File: src/rtl/stream_pkg.sv
// stream_pkg: occupancy encoding and default widths for fifo_stream_drain.
package stream_pkg;
  localparam int WIDTH_DEF = 8;
  localparam int CNT_W_DEF = 16;
  typedef enum logic [1:0] {EMPTY = 2'd0, ONE = 2'd1, TWO = 2'd2} occ_e;
endpackage

File: src/rtl/fifo_out_buf.sv
// fifo_out_buf: 2-entry head/tail register pair; shift moves tail into head.
import stream_pkg::*;
module fifo_out_buf #(
  parameter int WIDTH = WIDTH_DEF
) (
  input  logic             clk_i,
  input  logic             reset_i,
  input  logic             load_head_i,
  input  logic             load_tail_i,
  input  logic             shift_i,
  input  logic [WIDTH-1:0] din_i,
  output logic [WIDTH-1:0] head_o
);
  logic [WIDTH-1:0] head_q, head_d, tail_q, tail_d;
  always_comb begin
    head_d = shift_i ? tail_q : load_head_i ? din_i : head_q;
    tail_d = load_tail_i ? din_i : tail_q;
  end
  always_ff @(posedge clk_i or posedge reset_i)
    if (reset_i) begin
      head_q <= '0;
      tail_q <= '0;
    end else begin
      head_q <= head_d;
      tail_q <= tail_d;
    end
  assign head_o = head_q;
endmodule

File: src/rtl/fifo_stream_drain.sv
// fifo_stream_drain: pops a FIFO and re-presents words on a registered valid/ready stream.
// Define STREAM_STATS_EN to add the delivered-word counter m_count_o.
import stream_pkg::*;
module fifo_stream_drain #(
  parameter int WIDTH = WIDTH_DEF
`ifdef STREAM_STATS_EN
  , parameter int CNT_W = CNT_W_DEF
`endif
) (
  input  logic             clk_i,
  input  logic             reset_i,
  input  logic             fifo_empty_i,
  output logic             fifo_pop_o,
  input  logic [WIDTH-1:0] fifo_data_i,
  input  logic             flush_i,
  output logic             m_valid_o,
  input  logic             m_ready_i,
  output logic [WIDTH-1:0] m_data_o
`ifdef STREAM_STATS_EN
  , output logic [CNT_W-1:0] m_count_o
`endif
);
  occ_e state_q, state_d;
  logic valid_q, valid_d, pop, take, load_head, load_tail, shift;
  assign pop = !fifo_empty_i && state_q != TWO && !flush_i && !reset_i;
  assign take = valid_q && m_ready_i;
  assign fifo_pop_o = pop;
  assign m_valid_o = valid_q;
  always_comb begin
    state_d = state_q;
    load_head = 1'b0;
    load_tail = 1'b0;
    shift = 1'b0;
    if (flush_i) state_d = EMPTY;
    else case (state_q)
      EMPTY: if (pop) begin
        state_d = ONE;
        load_head = 1'b1;
      end
      ONE: begin
        state_d = (pop && !take) ? TWO : (take && !pop) ? EMPTY : ONE;
        load_head = pop && take;
        load_tail = pop && !take;
      end
      TWO: if (take) begin
        state_d = ONE;
        shift = 1'b1;
      end
      default: state_d = EMPTY;
    endcase
    valid_d = state_d != EMPTY;
  end
  always_ff @(posedge clk_i or posedge reset_i)
    if (reset_i) begin
      state_q <= EMPTY;
      valid_q <= 1'b0;
    end else begin
      state_q <= state_d;
      valid_q <= valid_d;
    end
  fifo_out_buf #(.WIDTH(WIDTH)) u_buf (
    .clk_i      (clk_i),
    .reset_i    (reset_i),
    .load_head_i(load_head),
    .load_tail_i(load_tail),
    .shift_i    (shift),
    .din_i      (fifo_data_i),
    .head_o     (m_data_o)
  );
`ifdef STREAM_STATS_EN
  // Counts takes even in a flush cycle; only reset clears it.
  logic [CNT_W-1:0] count_q, count_d;
  always_comb count_d = take ? count_q + 1'b1 : count_q;
  always_ff @(posedge clk_i or posedge reset_i)
    if (reset_i) count_q <= '0;
    else count_q <= count_d;
  assign m_count_o = count_q;
`endif
endmodule

File: config.mk
export PLATFORM = ihp-sg13g2
export DESIGN_NAME = fifo_stream_drain
export DESIGN_NICKNAME = d
export VERILOG_FILES = /design/src/rtl/stream_pkg.sv /design/src/rtl/fifo_out_buf.sv /design/src/rtl/fifo_stream_drain.sv
export SDC_FILE = /design/constraint.sdc
export NUM_CORES = 1
export LEC_CHECK = 0
export BUFFER_PORTS_ARGS = -buffer_cell sg13g2_buf_2
export CAP_MARGIN = 20
export CORE_AREA = 24 24 87 90
export DETAILED_ROUTE_END_ITERATION = 6
export DIE_AREA = 0 0 111 114
export HOLD_SLACK_MARGIN = 0.06
export PLACE_DENSITY = 0.6
export SLEW_MARGIN = 20
export SYNTH_ARGS = -nofsm -noshare
export SYNTH_HDL_FRONTEND = slang
export SYNTH_SLANG_ARGS = --single-unit
File: constraint.sdc
create_clock -name clk_i -period 3 [get_ports clk_i]
set_input_delay 0.6 -clock clk_i [delete_from_list [all_inputs] [get_ports clk_i]]
set_output_delay 0.6 -clock clk_i [all_outputs]
set_load 0.05 [all_outputs]
==> qor.yml, run 1 <==
status: "finished, final reports clean"
postRouteAntennaNets: 0
dr_total_vias: 653
cts_setup_buffers: 0
seq_area_um2: 931
syn_avg_cell_area_um2: 19.3
antenna_found_initial: 0
coreArea_mm2: 0.00380
cts.reportedPaths.clkPinSlew_ps: 50
cts_tree: "built"
clock-root-buffer: "buf_2"
multiInputGateArea_um2: 530
cts.sinks: 19
maxSlewViolCount: 0
period_share_pct: 54.4
utilization_pct: 48.4
worst_ep_required_time_ps: 2400
io_buffers: 22
dr.pass1.iters: 2
gp_congestion: 0.485
numCtsBuffers: 5
worst_setup_path_start_kind: "input port"
fill_cells: 236
hold_viol_final: 0
synth.cell_area_mm2: 0.00158
setup_viol: 0
clock_latency_ps: 190
clock_skew_ps: 5.26
fin_crit_ps: 1630
nNetsFinal: 126
synthTopCellsByArea: "dfrbpq_1, mux2_1, a221oi_1, inv_1, nor2_1"
drv_fanout: 0
cp.arrival_ps: 1030
tightest_slew_ps: 459
initial_utilization_pct: 41.5
reg2reg_slack_ps: 1760
ys_seq_area_share_pct: 59.0
ys.flop_type: "dfrbpq_1"
htree_levels: 2
finalSetupTns_ps: 0
drt_iter0_drc: 28
fp-row-count: 16
die-area_mm2: 0.0127
synth.top_cell.area_share_pct: 59.0
clockBufferDepth: 2
tapCellCount: 0
avgViaCountPerCell: 5.83
max_freq_mhz: 613
p_total_uw: 634
stdcell_area_mm2: 0.00184
grt_pass1_wl_mm: 4.72
post_cts_resized: 0
syn_inst: 82
syn_nets: 95
diodes: 0
critPathCaptureType: "output pin"
slew_headroom_pct: 81.7
ios: 23
dp_hpwl_mm: 2.25
grt-ovfl-total: 0
wl_mm: 2.91
areaGrowthSynthToFinish_pct: 16.7
synth_cell_types: 19
ys_ff_latch: 19
yosys.area.top_type: "dfrbpq_1"
drc: 0
drive_above_1_share_pct: 28.6
ys.warnings.count: 1
grt_pass1_vias: 757
maxCapViolCount: 0
p_leak_uw: 0.129
powerDensity_mw_per_mm2: 344
post_dp_cell_area_mm2: 0.00179
grt_max_degree: 9
hold_buffers: 0
wl_per_cell_um: 26.0
path_class: "in -> out"
rsz0062_at_grt: "no"
die_h_um: 114
grtUsageTotal_pct: 3.60
yosysMostFrequentCell: "dfrbpq_1"
crit_path_max_fanout: 6
hp-class: "reg -> reg"
die_w_um: 111
synthTopCellsByCount: "dfrbpq_1, inv_1, nor2_1"
ir_drop_uv: 1870
-- where the power goes --
part           internal [uW]  total [uW]  switching (uW)
Sequential               411         429            17.9
Clock                   34.1        86.9            52.7
Combinational           45.8         118            72.6
-- state kept, by name, summed over array words and instances, names as in the netlist --
name,count
u_buf.tail_q,8
u_buf.head_o,8
m_valid_o,1
state_q,2
-- final timing paths --
| kind | startpoint | endpoint | cells after the start |
|---|---|---|---|
| min | u_buf.head_o[4] | u_buf.head_o[4] | 2 |
| max | flush_i | fifo_pop_o | 3 |
| min reg2reg | u_buf.head_o[4] | u_buf.head_o[4] | 2 |
| max in group asynchronous | reset_i | u_buf.head_o[5] | 3 |
| min in group asynchronous | reset_i | u_buf.tail_q[3] | 2 |
| max reg2reg | state_q[1] | u_buf.tail_q[3] | 3 |
-- kinds of logic after synthesis --
| logic type | share of synthesized area (%) |
|---|---|
| simple gates | 12.3 |
| buf+inv | 7.47 |
| flops | 59.0 |
| compound gates | 11.1 |
| mux | 9.20 |
| xor+xnor | 0.920 |
-- metrics by stage --
step / cells / hold WS, ps / setup WS (ps)
final: 112 / 302 / 1370
after global routing: 112 / 326 / 1320
after CTS: 112 / 308 / 1360
after detailed placement: 106 / 291 / 1270
after global placement: 106 / 288 / 1330
after floorplan: 82 / 277 / 1110
-- layout by cell type (no fill, tap or decap) --
cell,netlist,final
a21oi_2,1,1
xnor2_1,1,1
inv_1,18,19
a21oi_1,1,1
nand2_2,1,1
o21ai_1,1,1
buf_2,1,27
nor2_1,13,13
and2_1,1,1
nor4_1,1,1
dfrbpq_1,19,19
mux2_1,8,8
nor3_1,1,1
nand3_1,1,1
a221oi_1,9,9
buf_1,0,3
nand2_1,1,1
a21o_1,1,1
nor4_2,2,2
inv_4,1,1
-- critical path, cell delays in order --
cell and delay [ps]:
buf_2 90, nor4_1 160, buf_2 180
-- per-layer routing --
layer	vias up	wire length (um)	track usage, %
Metal1	352	-	-
Metal2	299	1550	8.45
Metal3	2	1330	6.22
Metal4	0	29	0
Metal5	-	0	0
-- layout make-up --
cell class	count	area share, %
clock inverter	1	0.296
clock buffer	5	2.46
inverter	19	5.91
timing repair buffer	25	12.0
sequential	19	50.5
multi-input combinational	43	28.8
(Power assumes the default switching activity.)
==> inputs of run 2 (changes only) <==
--- a/config.mk
+++ b/config.mk
@@ -5,13 +5,14 @@
 export SDC_FILE = /design/constraint.sdc
 export NUM_CORES = 1
 export LEC_CHECK = 0
+export ABC_AREA = 1
 export BUFFER_PORTS_ARGS = -buffer_cell sg13g2_buf_2
 export CAP_MARGIN = 20
-export CORE_AREA = 24 24 87 90
+export CORE_MARGIN = 24
+export CORE_UTILIZATION = 45
 export DETAILED_ROUTE_END_ITERATION = 6
-export DIE_AREA = 0 0 111 114
 export HOLD_SLACK_MARGIN = 0.06
-export PLACE_DENSITY = 0.6
+export PLACE_DENSITY = 0.68
 export SLEW_MARGIN = 20
 export SYNTH_ARGS = -nofsm -noshare
 export SYNTH_HDL_FRONTEND = slang
==> constraint.sdc (replaced) <==
create_clock -name clk_i -period 1.44 [get_ports clk_i]
set_input_delay 0.288 -clock clk_i [delete_from_list [all_inputs] [get_ports clk_i]]
set_output_delay 0.288 -clock clk_i [all_outputs]
set_load 0.05 [all_outputs]
==> run 2 against run 1 <==
First-iteration DRC count decreased by 36%. Clock-buffer cell count unchanged. Critical path depth increased by 2. Largest power group unchanged. Largest cell class unchanged.
==> qor.yml, run 2 <==
status: "finished, final reports clean"  # unchanged
grt_pass1_vias: 816  # was 757
drv_fanout: 0  # unchanged
synth.top_cell.area_share_pct: 53.4  # was 59.0%
post_cts_resized: 0  # unchanged
clock-root-buffer: "buf_2"  # unchanged
final_cell_mix: "nand2_1, buf_2, dfrbpq_1"  # was buf_2, inv_1, dfrbpq_1
nNetsFinal: 164  # was 126
worstRegToRegCells: 7  # was 3
ir_drop_uv: 3930  # was 1870 uV
clockBufferDepth: 2  # unchanged
yosys.area.top_type: "dfrbpq_1"  # unchanged
tapCellCount: 0  # unchanged
wl_per_cell_um: 20.0  # was 26.0 um
synthTopCellsByArea: "dfrbpq_1, nand2_1, nor2_1, a21oi_1, inv_1"  # was dfrbpq_1, mux2_1, a221oi_1, inv_1, nor2_1
cts.sinks: 19  # unchanged
synth.cell_area_mm2: 0.00174  # was 0.00158 mm^2
clock_latency_ps: 190  # about the same
final_common_cell: "nand2_1"  # was buf_2
grt_max_degree: 9  # unchanged
synthTopCellsByCount: "nand2_1, dfrbpq_1, nor2_1"  # was dfrbpq_1, inv_1, nor2_1
initial_utilization_pct: 49.7  # was 41.5%
diodes: 0  # unchanged
cts_setup_buffers: 0  # unchanged
maxSlewViolCount: 0  # unchanged
syn_inst: 119  # was 82
ys.warnings.count: 1  # unchanged
slew_headroom_pct: 89.9  # was 81.7%
fp-row-count: 15  # was 16
ys.flop_type: "dfrbpq_1"  # unchanged
grt-ovfl-total: 0  # unchanged
fin_crit_ps: 1060
postRouteAntennaNets: 0  # unchanged
max_freq_mhz: 944
worst_ep_required_time_ps: 1150  # was 2400 ps
hold_viol_final: 0  # unchanged
finalSetupTns_ps: 0  # unchanged
gp_congestion: 0.495  # was 0.485
utilization_pct: 56.3  # was 48.4%
io_buffers: 22  # unchanged
maxCapViolCount: 0  # unchanged
drive_above_1_share_pct: 24.0  # was 28.6%
hp-class: "in -> reg"  # was reg -> reg
dr.pass1.iters: 3  # was 2
drt_iter0_drc: 18  # was 28
grtUsageTotal_pct: 3.75  # was 3.60%
wl_mm: 3.00  # was 2.91 mm
setup_viol: 0  # unchanged
path_class: "reg -> out"  # was in -> out
use_metal2_pct: 9.21  # was 8.45%
syn_avg_cell_area_um2: 14.7  # was 19.3 um^2
worst_setup_path_start_kind: "flip-flop"  # was input port
grt_pass1_wl_mm: 4.92  # was 4.72 mm
die_h_um: 110  # was 114 um
ys_ff_latch: 19  # unchanged
tightest_slew_ps: 253  # was 459 ps
grt.busiest_layer: "Metal2"  # unchanged
cts.reportedPaths.clkPinSlew_ps: 50  # about the same
avgViaCountPerCell: 5.17  # was 5.83
htree_levels: 2  # unchanged
dr_total_vias: 776  # was 653
synth_cell_types: 16  # was 19
cp.arrival_ps: 770  # was 1030 ps
metal4_usage_pct: 0  # unchanged
die-area_mm2: 0.0122  # was 0.0127 mm^2
crit_path_max_fanout: 4  # was 6
ios: 23  # unchanged
drc: 0  # unchanged
period_share_pct: 73.6
die_w_um: 110  # was 111 um
coreArea_mm2: 0.00351  # was 0.00380 mm^2
p_leak_uw: 0.102  # was 0.129 uW
powerDensity_mw_per_mm2: 650  # was 344 mW/mm^2
critPathCaptureType: "output pin"  # unchanged
areaGrowthSynthToFinish_pct: 13.3  # was 16.7%
syn_nets: 132  # was 95
whs_path_depth: 3  # was 2
rsz0062_at_grt: "no"  # unchanged
clock_skew_ps: 6.19  # was 5.26 ps
use_metal3_pct: 6.15  # was 6.22%
antenna_found_initial: 0  # unchanged
hold_buffers: 0  # unchanged
yosysMostFrequentCell: "nand2_1"  # was dfrbpq_1
ys_seq_area_share_pct: 53.4  # was 59.0%
dp_hpwl_mm: 2.39  # was 2.25 mm
cts_tree: "built"  # unchanged
numCtsBuffers: 5  # unchanged
-- run 2: changes by cell type after synthesis, sizes merged, moves of 2 or more --
| cell | previous run | this run |
|---|---|---|
| buf | 1 | 3 |
| nand3 | 1 | 3 |
| a21oi | 2 | 12 |
| mux2 | 8 | 0 |
| nor2 | 13 | 22 |
| inv | 19 | 15 |
| nor4 | 3 | 0 |
| a221oi | 9 | 0 |
| nand2 | 2 | 38 |
| o21ai | 1 | 4 |
-- run 2: where the power goes --
| part | internal [uW] | total [uW] | switching [uW] |
|---|---|---|---|
| logic | 72.1 | 223 | 151 |
| registers | 851 | 882 | 31.3 |
| clock network | 71.0 | 179 | 108 |
| total | 994 | 1280 | 290 |
-- run 2: logic make-up after synthesis --
family	synth area share, %
AO/OA/AOI/OAI	8.32
buffers and inverters	8.64
flip-flops	53.4
AND/OR/NAND/NOR	29.7
-- run 2: layout make-up --
cell class | count | area, um^2
Sequential cell | 19 | 931
Clock inverter | 1 | 5.44
Clock buffer | 5 | 45.4
Multi-Input combinational cell | 82 | 662
Fill cell | 213 | 1530
Inverter | 15 | 88.9
Timing Repair Buffer | 28 | 243
-- run 2: path summary, 6_finish.rpt --
kind / slack, ps / endpoint / from
worst min-delay path: 280 / u_buf.tail_q[6] / fifo_data_i[6]
worst min register to register: 300 / u_buf.head_o[6] / u_buf.head_o[6]
min in group asynchronous: 480 / u_buf.tail_q[5] / reset_i
worst max register to register: 470 / u_buf.head_o[7] / state_q[1]
worst max-delay path: 380 / fifo_pop_o / state_q[0]
max in group asynchronous: 670 / u_buf.head_o[1] / reset_i
-- run 2: worst max-delay path, cell delays in order (launching register included) --
cell and delay, ps:
dfrbpq_1 210, inv_4 30, nand2_2 50, nand2_1 50, nor2b_1 80, buf_2 160
-- run 2: per-stage QoR --
| stage | instance area, um^2 | setup slack, ps | std cells | hold slack, ps | power, uW |
|---|---|---|---|---|---|
| after floorplan | 1740 | 196 | 119 | 281 | 1040 |
| after global placement | 1930 | 341 | 144 | 279 | 1110 |
| after detailed placement | 1930 | 332 | 144 | 282 | 1120 |
| after CTS | 1980 | 367 | 150 | 277 | 1290 |
| after global routing | 1980 | 286 | 150 | 269 | 1340 |
| final | 1980 | 380 | 150 | 278 | 1280 |
-- run 2: layer usage --
metal | wire (um) | part of all wire [%]
Metal5 | 0 | 0
Metal4 | 15 | 0.50
Metal3 | 1320 | 44
Metal2 | 1660 | 55
